## src/rtl/kbd_event_ctrl.sv

```systemverilog
// kbd_event_ctrl -- PS/2 scan-code sequencer with modifier tracking and event FIFO.
//
// Decodes PS/2 set-2 byte sequences (optional E0 prefix, optional F0 break
// prefix, then the scan code) into events {code, break, ext, mods}. Each
// completed sequence is pushed into a small FIFO; the consumer pops with a
// valid/ready handshake.
//
// Ports:
//   clk        system clock, rising edge
//   rst        asynchronous reset, active low
//   ps2_data   received scan byte, qualified by ps2_valid
//   ps2_valid  one-cycle strobe per received byte
//   ev_valid   FIFO head holds an event
//   ev_ready   consumer accepts the head event
//   ev_code    head event scan code (prefixes stripped)
//   ev_break   head event is a key release
//   ev_ext     head event carried the E0 prefix
//   ev_mods    head event modifiers {alt, ctrl, shift}
//   overflow   sticky: an event was dropped because the FIFO was full
//   clr_ovf    clears overflow (a same-cycle drop wins)
//   key_cnt    count of release events accepted into the FIFO (wraps)
//
// Build option: define KBD_TYPEMATIC_FILTER_EN to suppress typematic repeats
// of the most recently pressed, not yet released key.

module kbd_event_ctrl #(
   parameter int FIFO_DEPTH = 4
) (
   input  logic       clk,
   input  logic       rst,
   input  logic [7:0] ps2_data,
   input  logic       ps2_valid,
   output logic       ev_valid,
   input  logic       ev_ready,
   output logic [7:0] ev_code,
   output logic       ev_break,
   output logic       ev_ext,
   output logic [2:0] ev_mods,
   output logic       overflow,
   input  logic       clr_ovf,
   output logic [7:0] key_cnt
);

   localparam int PTR_W = (FIFO_DEPTH > 1) ? $clog2(FIFO_DEPTH) : 1;
   localparam int CNT_W = PTR_W + 1;
   localparam int EVT_W = 13;

   typedef enum logic [1:0] {IDLE, EXT, BRK, EXT_BRK} state_t;

   state_t             state, state_nxt;
   logic               evt_done, evt_brk, evt_ext;
   logic               lshift, rshift, ctrl, alt;
   logic               lshift_nxt, rshift_nxt, ctrl_nxt, alt_nxt;
   logic [2:0]         mods_nxt;
   logic               suppress, push, pop, full, wr_en, ovf_set;
   logic [PTR_W-1:0]   wr_ptr, rd_ptr;
   logic [CNT_W-1:0]   count;
   logic [EVT_W-1:0]   mem [FIFO_DEPTH];
   logic [EVT_W-1:0]   head;

   // Bytes that are protocol responses / errors rather than key data.
   function automatic logic is_discard(input logic [7:0] b);
      case (b)
         8'h00, 8'hAA, 8'hE1, 8'hEE, 8'hFA, 8'hFC, 8'hFE, 8'hFF: is_discard = 1'b1;
         default:                                                 is_discard = 1'b0;
      endcase
   endfunction

   // Sequence decode: which event (if any) this byte completes.
   always_comb begin
      state_nxt = state;
      evt_done  = 1'b0;
      evt_brk   = 1'b0;
      evt_ext   = 1'b0;
      if (ps2_valid) begin
         if (is_discard(ps2_data)) begin
            state_nxt = IDLE;
         end else begin
            case (state)
               IDLE: begin
                  if (ps2_data == 8'hE0)      state_nxt = EXT;
                  else if (ps2_data == 8'hF0) state_nxt = BRK;
                  else                        evt_done  = 1'b1;
               end
               EXT: begin
                  if (ps2_data == 8'hF0) begin
                     state_nxt = EXT_BRK;
                  end else begin
                     evt_done  = 1'b1;
                     evt_ext   = 1'b1;
                     state_nxt = IDLE;
                  end
               end
               BRK: begin
                  evt_done  = 1'b1;
                  evt_brk   = 1'b1;
                  state_nxt = IDLE;
               end
               default: begin
                  evt_done  = 1'b1;
                  evt_brk   = 1'b1;
                  evt_ext   = 1'b1;
                  state_nxt = IDLE;
               end
            endcase
         end
      end
   end

   // Modifier update is visible in the event that causes it.
   always_comb begin
      lshift_nxt = lshift;
      rshift_nxt = rshift;
      ctrl_nxt   = ctrl;
      alt_nxt    = alt;
      if (evt_done) begin
         case (ps2_data)
            8'h12:   lshift_nxt = ~evt_brk;
            8'h59:   rshift_nxt = ~evt_brk;
            8'h14:   ctrl_nxt   = ~evt_brk;
            8'h11:   alt_nxt    = ~evt_brk;
            default: ;
         endcase
      end
      mods_nxt = {alt_nxt, ctrl_nxt, lshift_nxt | rshift_nxt};
   end

`ifdef KBD_TYPEMATIC_FILTER_EN
   logic       held_vld;
   logic [7:0] held_code;
   logic       held_ext;
   logic       held_match;

   assign held_match = held_vld && (held_code == ps2_data) && (held_ext == evt_ext);
   assign suppress   = evt_done && !evt_brk && held_match;

   // Track the latest pressed key; its own release forgets it.
   always_ff @(posedge clk or negedge rst) begin
      if (!rst) begin
         held_vld  <= 1'b0;
         held_code <= 8'h00;
         held_ext  <= 1'b0;
      end else if (evt_done) begin
         if (!evt_brk) begin
            held_vld  <= 1'b1;
            held_code <= ps2_data;
            held_ext  <= evt_ext;
         end else if (held_match) begin
            held_vld  <= 1'b0;
         end
      end
   end
`else
   assign suppress = 1'b0;
`endif

   assign full     = (count == CNT_W'(FIFO_DEPTH));
   assign ev_valid = (count != '0);
   assign pop      = ev_valid && ev_ready;
   assign push     = evt_done && !suppress;
   // A pop in the same cycle frees the slot, so a full FIFO still accepts.
   assign wr_en    = push && (!full || pop);
   assign ovf_set  = push && full && !pop;

   always_ff @(posedge clk or negedge rst) begin
      if (!rst) begin
         state    <= IDLE;
         lshift   <= 1'b0;
         rshift   <= 1'b0;
         ctrl     <= 1'b0;
         alt      <= 1'b0;
         wr_ptr   <= '0;
         rd_ptr   <= '0;
         count    <= '0;
         overflow <= 1'b0;
         key_cnt  <= 8'h00;
      end else begin
         state  <= state_nxt;
         lshift <= lshift_nxt;
         rshift <= rshift_nxt;
         ctrl   <= ctrl_nxt;
         alt    <= alt_nxt;
         if (wr_en) wr_ptr <= wr_ptr + 1'b1;
         if (pop)   rd_ptr <= rd_ptr + 1'b1;
         case ({wr_en, pop})
            2'b10:   count <= count + 1'b1;
            2'b01:   count <= count - 1'b1;
            default: ;
         endcase
         if (ovf_set)      overflow <= 1'b1;
         else if (clr_ovf) overflow <= 1'b0;
         if (wr_en && evt_brk) key_cnt <= key_cnt + 8'd1;
      end
   end

   // Event storage is data only; emptiness is tracked by count.
   always_ff @(posedge clk) begin
      if (wr_en) mem[wr_ptr] <= {ps2_data, evt_brk, evt_ext, mods_nxt};
   end

   // Outputs read zero whenever the FIFO is empty (including in reset).
   assign head     = mem[rd_ptr];
   assign ev_code  = ev_valid ? head[12:5] : 8'h00;
   assign ev_break = ev_valid ? head[4]    : 1'b0;
   assign ev_ext   = ev_valid ? head[3]    : 1'b0;
   assign ev_mods  = ev_valid ? head[2:0]  : 3'b000;

endmodule

```

## config.mk

```make
export PLATFORM = ihp-sg13g2
export DESIGN_NAME = kbd_event_ctrl
export DESIGN_NICKNAME = d
export VERILOG_FILES = /design/src/rtl/kbd_event_ctrl.sv
export SDC_FILE = /design/constraint.sdc
export NUM_CORES = 1
export LEC_CHECK = 0
export ABC_AREA = 1
export BUFFER_PORTS_ARGS = -buffer_cell sg13g2_buf_2
export CAP_MARGIN = 20
export CORE_MARGIN = 35
export CORE_UTILIZATION = 50
export CTS_BUF_LIST = sg13g2_buf_4 sg13g2_buf_8
export DETAILED_ROUTE_END_ITERATION = 8
export PLACE_DENSITY = 0.74
export SLEW_MARGIN = 10
export SYNTH_ARGS = -nofsm -noshare
export SYNTH_HDL_FRONTEND = slang
export SYNTH_SLANG_ARGS = --single-unit
```

## constraint.sdc

```tcl
create_clock -name clk -period 4.3 [get_ports clk]
set_input_delay 0.86 -clock clk [delete_from_list [all_inputs] [get_ports clk]]
set_output_delay 0.86 -clock clk [all_outputs]
set_load 0.01 [all_outputs]
```

Yosys cells after proc, flatten, opt, wreduce, memory -nomap -nowiden
Memory sizes are Yosys's and may differ from the RTL's.
Index checks and enable logic that the tools add are counted.
- register bits: 22
- bits in writable memories: 52
- input bits: 13
- memories: 1
- add/subtract/negate cells: 5
- equality and inequality tests: 19
- muxes and demuxes: 35
- bitwise operators: 2
- reduce and logical (&&, ||, !) cells: 17
- memories (name ; depth ; width ; rd ports ; clocked after memory_dff ; wr ports ; line ; source):
    mem ; 4 ; 13 ; 1 ; 0 ; 1 ; 58 ; logic [EVT_W-1:0] mem [FIFO_DEPTH];
- operator list (cell ; count):
    equality test 8 bit, second input constant ; 9
    two-way mux 1 bit ; 25
    equality test 8 x 5 -> 1 bit, second input constant ; 3
    adder 8 x 1 -> 8 bit, second input constant ; 1
    equality test 8 x 7 -> 1 bit, second input constant ; 1
    zero test 8 bit ; 1
    two-way mux 2 bit ; 4
    two-way mux 8 bit ; 1
    OR reduction 8 bit ; 1
    case mux 3 bit (2 select lines) ; 1
    logical AND 1 bit ; 5
    adder 2 x 1 -> 2 bit, second input constant ; 2
    equality test 2 x 1 -> 1 bit, second input constant ; 2
    equality test 2 bit, second input constant ; 2
    != test 4 bit, second input constant ; 1
    case mux 1 bit (2 select lines) ; 2
    case mux 2 bit (2 select lines) ; 1
    nonzero test 2 bit ; 2
    OR reduction 2 bit ; 2
    adder 3 x 1 -> 3 bit, second input constant ; 1
    equality test 3 bit, second input constant ; 1
    two-way mux 3 bit ; 1
    nonzero test 3 bit ; 1
    subtractor 3 x 1 -> 3 bit, second input constant ; 1
    6 further kinds ; 7

Longest topological paths before layout
Gate-level depths: netlist of the first run.
- depth after elaboration: 10
- mapped depth: 14
- mapped depth without buffers: 13

Least setup slack after synthesis of the first run
Ideal clock, no wire load.
- path kind: input -> register
- from: input ps2_data[7]
- to: memory mem[2][4]
- data arrival time: 1.820 ns
- slack: 2.354 ns
- stages on the path: 11
- buffers on the path: 2
- cell sequence: nand2_1 > nor2_2 > nand2_2 > nor2_2 > nor2_2 > nand4_1 > buf_4 > nor3_2 > buf_8 > nand2_1 > o21ai_1
- longest elaborated chain between the ends: 9
- ends and longest elaborated chain (item ; line ; source):
    start: declaration ; 31 ; input logic [7:0] ps2_data,
    equality test 8 bit, or another cell as far along ; 63 ; case (b)
    OR reduction 8 bit or two-way mux 1 bit (tied branches) ; 63, 82, 86 ;
    two-way mux 1 bit (on tied branches) ; 63, 81 ;
    two-way mux 1 bit or case mux 1 bit (2 select lines) (tied branches) ; 75, 79 ;
    two-way mux 1 bit ; 76 ; if (is_discard(ps2_data)) begin
    two-way mux 1 bit ; 75 ; if (ps2_valid) begin
    logical AND 1 bit ; 162 ; assign wr_en = push && (!full || pop);
    two-way mux 1 bit ; 198 ; if (wr_en) mem[wr_ptr] <= {ps2_data, evt_brk, evt_ext, mods_nxt};
    two-way mux 1 bit (not written as such) ; 198 ;
    end: declaration ; 58 ;
Parallel ways exist; a longest one is shown, timed or not. The select of a mux whose other input is x is not followed.

Final worst setup path of the first run
- from: register rd_ptr[0]
- to: output ev_code[1]
- longest elaborated chain between the ends: 2
- ends and longest elaborated chain (item ; line ; source):
    start: declaration ; 56 ; logic [PTR_W-1:0] wr_ptr, rd_ptr;
    start signal: assignment ; 184 ; if (pop) rd_ptr <= rd_ptr + 1'b1;
    memory read (4 x 13 bit) ; n/a ;
    two-way mux 8 bit ; 203 ; assign ev_code = ev_valid ? head[12:5] : 8'h00;
    end: declaration ; 35 ; output logic [7:0] ev_code,
No other way between the ends.

==> flow_metrics.tcl, run 1 <==
set metrics [dict create \
    status "complete, but fails checks" \
    violations "max-fanout violations" \
    reg2reg_slack_ns 2.34 \
    p_leak_nw 371 \
    clkPwrFrac_pct 17.7 \
    cts_tree "built" \
    wl_per_cell_um 21.8 \
    final_cell_mix "dfrbpq_1, nand2_1, inv_1" \
    maxCapViolCount 0 \
    grt_pass1_vias 3101 \
    grt-ovfl-total 0 \
    cts.repair.resized 0 \
    die_h_um 188 \
    min_path_cells 2 \
    htreeDepth 4 \
    worstPathArrival_ns 1.61 \
    tapCellCount 0 \
    die-area_um2 35400 \
    worst-slew-pin-transition_ns 0.394 \
    dr.pass1.iters 4 \
    hold_start "mem[1][7]" \
    nets 582 \
    holdBufCountCts 0 \
    grt_first_pass_wirelength_mm 19.9 \
    finClkSkew_ns 0.00528 \
    r2r_end "mem[2][11]" \
    clk_pin_slew_ns 0.03 \
    crit_required_ns 3.44 \
    fp.dieW_um 188 \
    cts_setup_buffers 0 \
    via_per_inst 5.46 \
    reg2reg_depth 10 \
    num_rows 30 \
    critPathTopFamily "buffers and inverters" \
    numCtsBuffers 17 \
    maxSlewHeadroom_pct 84.3 \
    track_usage_pct 4.85 \
    switching_share_pct 27.8 \
    drc 0 \
    setup_viol 0 \
    wl_mm 12.5 \
    start_util_pct 52.1 \
    grt_antenna_before_repair 0 \
    internal_power_mw 1.92 \
    start_kind "flop" \
    worstSetupPathType "reg -> out" \
    critical_path.cell_chain "inv_1, buf_1, buf_1, buf_1, a21oi_1, o21ai_1, a21oi_1, buf_2" \
    yosysSeqAreaShare_pct 52.0 \
    place.gp.congestion 0.493 \
    syn_area_um2 6980 \
    end_kind "output pin" \
    dp_hpwl_mm 9.94 \
    crit_top_cell "buf_1" \
    sequentialPowerShare_pct 53.5 \
    via_count 3126 \
    critPathMaxStageDelay_ns 0.22 \
    yosys_warnings 1 \
    drv_fanout 1 \
    drv_slew 0 \
    port_buffers 35 \
    power.switching_mw 0.737 \
    ys_types 26 \
    cts_buffer_depth 2 \
    ys_ff_latch 74 \
    power_density_nw_per_um2 329 \
    core-area_um2 13400 \
    min_period_over_period_pct 57.4 \
    final_core_util_pct 60.2 \
    layout-drive-gt1-share_pct 17.8 \
    min_period_ns 2.47 \
    postSynthAreaPerCell_um2 15.3 \
    vdd_ir_drop_max_v 0.00547 \
    crit_path_top_delay_cell "dfrbpq_1" \
    syn_inst 457 \
    cp_max_fo 8 \
    setup_tns_ns 0 \
    syn2layout_area_growth_pct 15.6 \
    io_pins 36 \
    holdCritPathClass "reg -> reg" \
    final_common_cell "dfrbpq_1" \
    p_comb_share_pct 28.8 \
    grt_start_max_net_pins 17 \
    hold_end "mem[1][7]" \
    n_antenna_cell 0 \
    cts-root-buf "buf_4" \
    drtIter0Drc 110 \
    cts_sinks 74 \
    fmax_ghz 0.405 \
    insertion_delay_ns 0.34 \
    timing.rr.start "state[1]" \
    antenna_left 0 \
    critical_path_buf_inv_count 5 \
    hold_violations 0 \
    rsz0062_at_grt "false" \
]
==> tightest hold or removal path: cells and delay by family (launching register included) <==
family	cells	cell delay, ns
and+or+nand+nor	1	0.04
DFF	1	0.18
AOI/OAI and AO/OA	1	0.04
==> flip-flops by register name, summed over array words and instances (netlist names) <==
register and count:
rd_ptr 2, rshift 1, count 3, alt 1, mem 52, ctrl 1
lshift 1, state 2, key_cnt 8, wr_ptr 2, overflow 1
==> worst max-delay path by stage <==
stage	startpoint	endpoint	slack [ns]	cells past startpoint
after global placement	ps2_data[3]	mem[2][11]	1.63	14
after global routing	rd_ptr[0]	ev_code[1]	1.69	8
after CTS	rd_ptr[0]	ev_code[3]	1.82	8
after floorplan	ps2_data[7]	mem[2][4]	2.35	11
final	rd_ptr[0]	ev_code[1]	1.83	8
after detailed placement	ps2_data[0]	mem[2][11]	1.55	13
==> power by group through the flow <==
| stage | clock network (mW) | logic, mW | registers, mW |
|---|---|---|---|
| after floorplan | 0 | 0.527 | 1.40 |
| after global placement | 0 | 0.761 | 1.42 |
| after detailed placement | 0 | 0.776 | 1.43 |
| after CTS | 0.478 | 0.781 | 1.42 |
| after global routing | 0.505 | 0.873 | 1.44 |
| final | 0.470 | 0.764 | 1.42 |
==> metal layers <==
metal,track usage [%],wire length [µm]
Metal5,0,4
Metal3,8.31,5840
Metal4,0,208
Metal2,11.4,6430
==> cells in the mapped netlist <==
master | number | area share (%)
nand3b_1 | 1 | 0.18
buf_8 | 4 | 1.4
nand4_1 | 5 | 0.78
nor2b_1 | 2 | 0.26
xor2_1 | 2 | 0.42
nand2_2 | 19 | 3.0
inv_4 | 5 | 0.78
a21oi_1 | 42 | 5.5
buf_2 | 2 | 0.26
a21oi_2 | 5 | 1.0
o21ai_1 | 52 | 6.8
nor2_2 | 16 | 2.5
nor3_1 | 6 | 0.78
inv_2 | 2 | 0.21
tiehi | 1 | 0.10
nand3_1 | 16 | 2.1
nand2b_1 | 26 | 3.4
and2_1 | 2 | 0.26
nand2_1 | 70 | 7.3
nor2_1 | 33 | 3.4
inv_1 | 48 | 3.7
xnor2_1 | 10 | 2.1
buf_4 | 1 | 0.21
nor3_2 | 3 | 0.70
dfrbpq_1 | 74 | 52
buf_1 | 10 | 1.0
==> final cells by class <==
type                       count  area (µm²)
inverter                      55         330
fill                         730        5330
tie                           52         377
sequential                    74        3630
multi-input combinational    310        2820
timing repair buffer          59         492
clock inverter                 6        32.7
clock buffer                  17         392
==> cell families after synthesis <==
logic type                share of synthesized area [%]
AOI/OAI and AO/OA                                  13.3
xor gates and xnor gates                           2.50
buffers and inverters                              7.59
DFF                                                52.0
other                                             0.104
and+or+nand+nor                                    24.6
==> stage by stage <==
stage               hold slack, ns  cell area [µm²]  instances  worst slack, ns  power, mW
floorplan                    0.266             7350        508             2.35       1.93
global placement             0.276             7640        550             1.63       2.18
detailed placement           0.279             7640        550             1.55       2.20
CTS                          0.289             8070        573             1.82       2.68
global route                 0.307             8070        573             1.69       2.82
finish                       0.291             8070        573             1.83       2.65
(Power assumes the default switching activity.)
==> inputs of run 2 (changes only) <==
--- a/config.mk
+++ b/config.mk
@@ -5,14 +5,14 @@
 export SDC_FILE = /design/constraint.sdc
 export NUM_CORES = 1
 export LEC_CHECK = 0
-export ABC_AREA = 1
+export ABC_AREA = 0
 export BUFFER_PORTS_ARGS = -buffer_cell sg13g2_buf_2
 export CAP_MARGIN = 20
 export CORE_MARGIN = 35
 export CORE_UTILIZATION = 50
 export CTS_BUF_LIST = sg13g2_buf_4 sg13g2_buf_8
 export DETAILED_ROUTE_END_ITERATION = 8
-export PLACE_DENSITY = 0.74
+export PLACE_DENSITY = 0.77
 export SLEW_MARGIN = 10
 export SYNTH_ARGS = -nofsm -noshare
 export SYNTH_HDL_FRONTEND = slang
==> constraint.sdc (replaced) <==
create_clock -name clk -period 2 [get_ports clk]
set_input_delay 0.4 -clock clk [delete_from_list [all_inputs] [get_ports clk]]
set_output_delay 0.4 -clock clk [all_outputs]
set_load 0.01 [all_outputs]
==> run 2 against run 1 <==
Net effect:
- the flow still finishes with violations (max-fanout violations)
- clock-buffer cell count unchanged
- critical path depth shrank 4
- sequential power is 100% higher
- cell count is 27% lower
- clock skew is 0.0064 ns higher
- die area is 2.4% lower
- register-to-register slack got worse by 1.8 ns
- non-clock buffer count up 9
- largest power group unchanged
==> flow_metrics.tcl, run 2 <==
set metrics [dict create \
    status "complete, but fails checks" \
    violations "max-fanout violations" \
    hold_violations 0 \
    synth_top_area_share_pct 54.0 \
    grt_start_max_net_pins 17 \
    dp_hpwl_mm 8.91 \
    instances_no_fill 420 \
    finClkSkew_ns 0.0117 \
    drc 0 \
    layout-drive-gt1-share_pct 15.2 \
    final_area_um2 7820 \
    fp.dieW_um 186 \
    holdBufCountCts 0 \
    die_h_um 186 \
    cts.repair.resized 0 \
    top_regs "mem (52), key_cnt (8), count (3)" \
    drtIter0Drc 96 \
    grt_pass1_vias 2651 \
    clk_pin_slew_ns 0.03 \
    timing.rr.start "count[0]" \
    cts_setup_buffers 0 \
    grt-ovfl-total 0 \
    setup_tns_ns 0 \
    crit_start "rd_ptr[0]" \
    holdCritPathClass "in -> async" \
    maxSlewHeadroom_pct 84.5 \
    dp_cells 397 \
    yosysSeqAreaShare_pct 54.0 \
    die-area_um2 34500 \
    power.total_mw 5.32 \
    wl_per_cell_um 27.1 \
    power_density_nw_per_um2 681 \
    largest_reg_flops 52 \
    start_util_pct 52.9 \
    postSynthAreaPerCell_um2 22.6 \
    synth_most_common_cell "dfrbpq_1" \
    critPathCapture "ev_ext" \
    end_kind "output pin" \
    worstPathArrival_ns 1.38 \
    antenna_left 0 \
    syn_inst 297 \
    setup_slack_ns 0.216 \
    grt_first_pass_wirelength_mm 17.4 \
    num_rows 29 \
    p_leak_nw 354 \
    place.gp.congestion 0.492 \
    ys_ff_latch 74 \
    cts_buffer_depth 2 \
    dr.pass1.iters 4 \
    wl_metal4_um 162 \
    yosys.area.top_type "dfrbpq_1" \
    io_pins 36 \
    min_period_ns 1.78 \
    dp_worst_setup_slack_ns 0.151 \
    drv_slew 0 \
    worstSetupPathType "reg -> out" \
    syn2layout_area_growth_pct 16.5 \
    cts_sinks 74 \
    reg2reg_slack_ns 0.49 \
    worst-slew-pin-transition_ns 0.388 \
    place_area_um2 7390 \
    tapCellCount 0 \
    via_count 2473 \
    port_buffers 35 \
    dr_wl_metal3_mm 5.25 \
    ys_top_cells_by_area "dfrbpq_1, mux2_1, mux4_1" \
    wl_mm 11.4 \
    yosys_most_used_dff "dfrbpq_1" \
    n_antenna_cell 0 \
    cts-root-buf "buf_4" \
    setup_viol 0 \
    largest-register "mem" \
    final_core_util_pct 61.7 \
    fmax_ghz 0.561 \
    numCtsBuffers 17 \
    final_cell_mix "dfrbpq_1, mux2_1, tiehi" \
    r2r_end "mem[3][4]" \
    rsz0062_at_grt "false" \
    metal2_length_mm 5.99 \
    start_kind "flop" \
    core-area_um2 12700 \
    whs_ns 0.263 \
    yosys_warnings 1 \
    ys_types 34 \
    reg2reg_depth 7 \
    htreeDepth 4 \
    via_per_inst 5.89 \
    cp_max_fo 6 \
    vdd_ir_drop_max_v 0.00665 \
    nets 429 \
    maxCapViolCount 0 \
    drv_fanout 1 \
    insertion_delay_ns 0.34 \
    grt_antenna_before_repair 0 \
    syn_area_um2 6710 \
    track_usage_pct 4.53 \
    synthTopCellsByCount "dfrbpq_1, mux2_1, nand2_1" \
    min_period_over_period_pct 89.2 \
    final_common_cell "dfrbpq_1" \
    crit_required_ns 1.60 \
    cts_tree "built" \
]
==> run 2: cell count changes in the layout (fill, tap and decap cells not counted), moves of 23 or more <==
| cell | before | now |
|---|---|---|
| nand2_1 | 70 | 16 |
| inv_1 | 54 | 20 |
| mux2_1 | 0 | 56 |
| nand2b_1 | 26 | 3 |
| o21ai_1 | 52 | 11 |
| a21oi_1 | 42 | 1 |
==> run 2: final cells by class <==
cell class / instances / area, µm²
fillers: 610 / 4860
flip-flops and latches: 74 / 3630
multi-input cells: 189 / 2740
repair buffers: 68 / 573
clock buffers: 17 / 392
tie cells: 52 / 377
inverters: 14 / 76.2
clock inverters: 6 / 32.7
==> run 2: kinds of logic (layout without fill, tap and decap cells) <==
family	Yosys count	after routing	share of synthesized area [%]
AO/OA/AOI/OAI	17	17	2.59
XOR/XNOR	12	12	2.59
buffers and inverters	33	105	5.05
flip-flops	74	74	54.0
multiplexers	69	69	22.5
other	1	52	0.108
AND/OR/NAND/NOR	91	91	13.1
==> run 2: power by group <==
part	total, mW	internal [mW]	switching [mW]
clock	1.00	0.612	0.392
sequential	2.86	2.67	0.188
combinational	1.46	0.893	0.567
total	5.32	4.18	1.15
==> run 2: critical path: stages, from the launching register on <==
cell,delay [ns]
dfrbpq_1,0.29
buf_1,0.28
mux4_1,0.30
nor2b_1,0.08
buf_2,0.09
==> run 2: how the worst min path moves through the flow <==
stage / slack, ns / cells past startpoint / end / start
2_1_floorplan: 0.28 / 1 / key_cnt[7] / key_cnt[7]
3_3_place_gp: 0.27 / 1 / key_cnt[7] / key_cnt[7]
3_5_place_dp: 0.27 / 1 / key_cnt[7] / key_cnt[7]
4_1_cts: 0.26 / 1 / overflow / rst
5_1_grt: 0.23 / 1 / key_cnt[6] / rst
6_report: 0.26 / 1 / overflow / rst
==> run 2: metal layers <==
| metal | GRT usage, % | part of all wire (%) |
|---|---|---|
| Metal2 | 10.7 | 53 |
| Metal3 | 7.66 | 46 |
| Metal4 | 0.0895 | 1.4 |
| Metal5 | 0 | 0 |
==> inputs of run 3 (changes only) <==
--- a/config.mk
+++ b/config.mk
@@ -6,13 +6,13 @@
 export NUM_CORES = 1
 export LEC_CHECK = 0
 export ABC_AREA = 0
-export BUFFER_PORTS_ARGS = -buffer_cell sg13g2_buf_2
 export CAP_MARGIN = 20
 export CORE_MARGIN = 35
 export CORE_UTILIZATION = 50
 export CTS_BUF_LIST = sg13g2_buf_4 sg13g2_buf_8
 export DETAILED_ROUTE_END_ITERATION = 8
-export PLACE_DENSITY = 0.77
+export DONT_BUFFER_PORTS = 1
+export PLACE_DENSITY = 0.74
 export SLEW_MARGIN = 10
 export SYNTH_ARGS = -nofsm -noshare
 export SYNTH_HDL_FRONTEND = slang
==> run 3 against run 2 <==
Net effect:
- the run still ends with max-fanout violations unresolved
- fmax up 3.5%
- combinational power down 14%
- non-clock buffer count down 47
- cell count shrank 11%
- routed wire length decreased by 6.8%
- largest cell class unchanged
==> flow_metrics.tcl, run 3 (synthesized netlist as in run 2, its figures left out) <==
set metrics [dict create \
    status "complete, but fails checks" \
    violations "max-fanout violations" \
    cts-root-buf "buf_4" \
    n_antenna_cell 0 \
    sequentialPowerShare_pct 56.2 \
    cts_setup_buffers 0 \
    final_common_cell "dfrbpq_1" \
    maxCapViolCount 0 \
    p_comb_share_pct 24.5 \
    worstPathArrival_ns 1.32 \
    largest_reg_flops 52 \
    place_area_um2 6990 \
    antenna_left 0 \
    top_regs "mem (52), key_cnt (8), count (3)" \
    tapCellCount 0 \
    via_per_inst 6.14 \
    grt-ovfl-total 0 \
    drv_fanout 1 \
    drc 0 \
    setup_viol 0 \
    numCtsBuffers 17 \
    setup_tns_ns 0 \
    rsz0062_at_grt "false" \
    critPathTopFamily "flip-flops" \
    drtIter0Drc 105 \
    drv_slew 0 \
    grt_start_max_net_pins 23 \
    grt_antenna_before_repair 0 \
    min_period_ns 1.72 \
    critical_path.cell_chain "buf_8, mux4_1, nor2b_1" \
    cts_tree "built" \
    grt_pass1_vias 2493 \
    multi_input_area_um2 2740 \
    die_h_um 186 \
    power.switching_mw 1.08 \
    cts_buffer_depth 2 \
    internal_power_mw 4.07 \
    start_util_pct 52.9 \
    start_kind "flop" \
    finClkSkew_ns 0.00282 \
    track_usage_pct 4.35 \
    worstSetupPathType "reg -> out" \
    wl_mm 10.6 \
    min_path_cells 1 \
    vdd_ir_drop_max_v 0.00788 \
    dr_wl_metal3_mm 5.08 \
    wl_per_cell_um 28.5 \
    largest-register "mem" \
    nFillCells 629 \
    final_cell_mix "dfrbpq_1, mux2_1, tiehi" \
    crit_path_top_delay_cell "dfrbpq_1" \
    port_buffers 0 \
    grt_first_pass_wirelength_mm 16.5 \
    holdBufCountCts 0 \
    clk_pin_slew_ns 0.03 \
    fmax_ghz 0.580 \
    worst-slew-pin-transition_ns 0.455 \
    critical_path_buf_inv_count 1 \
    power.total_mw 5.15 \
    hold_violations 0 \
    holdCritPathClass "in -> reg" \
    metal2_length_mm 5.31 \
    reg2reg_depth 7 \
    dp_hpwl_mm 8.25 \
    insertion_delay_ns 0.33 \
    core-area_um2 12700 \
    fp.dieW_um 186 \
    top_layer "Metal4" \
    layout-drive-gt1-share_pct 6.97 \
    via_count 2292 \
    place.gp.congestion 0.502 \
    final_area_um2 7420 \
    min_period_over_period_pct 86.2 \
    regArea_um2 3630 \
    cp_max_fo 8 \
    power_density_nw_per_um2 695 \
    htreeDepth 4 \
    wl_metal4_um 231 \
    cts_sinks 74 \
    critPathMaxStageDelay_ns 0.43 \
    syn2layout_area_growth_pct 10.5 \
    io_pins 36 \
    path_depth 3 \
    clkPwrFrac_pct 19.3 \
    switching_share_pct 20.9 \
    dr.pass1.iters 4 \
    crit_required_ns 1.60 \
    num_rows 29 \
    p_leak_nw 373 \
    nets 382 \
    final_core_util_pct 58.5 \
    end_kind "output pin" \
    maxSlewHeadroom_pct 81.8 \
    die-area_um2 34500 \
    cts.repair.resized 0 \
]
-- run 3: per-stage QoR --
| step | setup slack (ns) | instances | hold WS (ns) |
|---|---|---|---|
| after floorplan | 0.364 | 348 | 0.281 |
| after global placement | 0.170 | 350 | 0.308 |
| after detailed placement | 0.102 | 350 | 0.310 |
| after CTS | 0.232 | 373 | 0.140 |
| after global routing | 0.159 | 373 | 0.122 |
| final | 0.276 | 373 | 0.152 |
-- run 3: power groups by stage --
stage / clock, mW / sequential [mW] / combinational [mW]
finish: 0.993 / 2.90 / 1.26
global route: 1.09 / 2.94 / 1.38
CTS: 1.02 / 2.91 / 1.30
detailed placement: 0 / 2.93 / 1.29
global placement: 0 / 2.92 / 1.27
floorplan: 0 / 2.80 / 1.16
-- run 3: worst register-to-register path, stage by stage, from the launching register on --
cell      delay, ns
dfrbpq_1       0.20
inv_1          0.09
nor4_1         0.08
nor2_1         0.16
nand2_2        0.16
nor4_2         0.27
buf_1          0.23
mux2_1         0.19
-- run 3: final timing paths --
check / start / end / slack, ns
worst min-delay path: ps2_valid / state[1] / 0.15
worst min register to register: mem[0][12] / mem[0][12] / 0.32
worst max register to register: count[2] / mem[3][4] / 0.49
min in group asynchronous: rst / count[0] / 0.17
max in group asynchronous: rst / state[0] / 1.81
worst max-delay path: rd_ptr[0] / ev_code[4] / 0.28
-- run 3: final cells by class --
class,count,area share (%)
flip-flops and latches,74,48.9
multi-input cells,189,37.0
clock buffers,17,5.28
tie cells,52,5.09
repair buffers,21,2.32
inverters,14,1.03
clock inverters,6,0.440
-- run 3: metal layers --
layer	track usage (%)	up-vias
Metal2	9.94	1033
Metal3	7.68	37
Metal5	0	-
Metal1	-	1222
Metal4	0	0
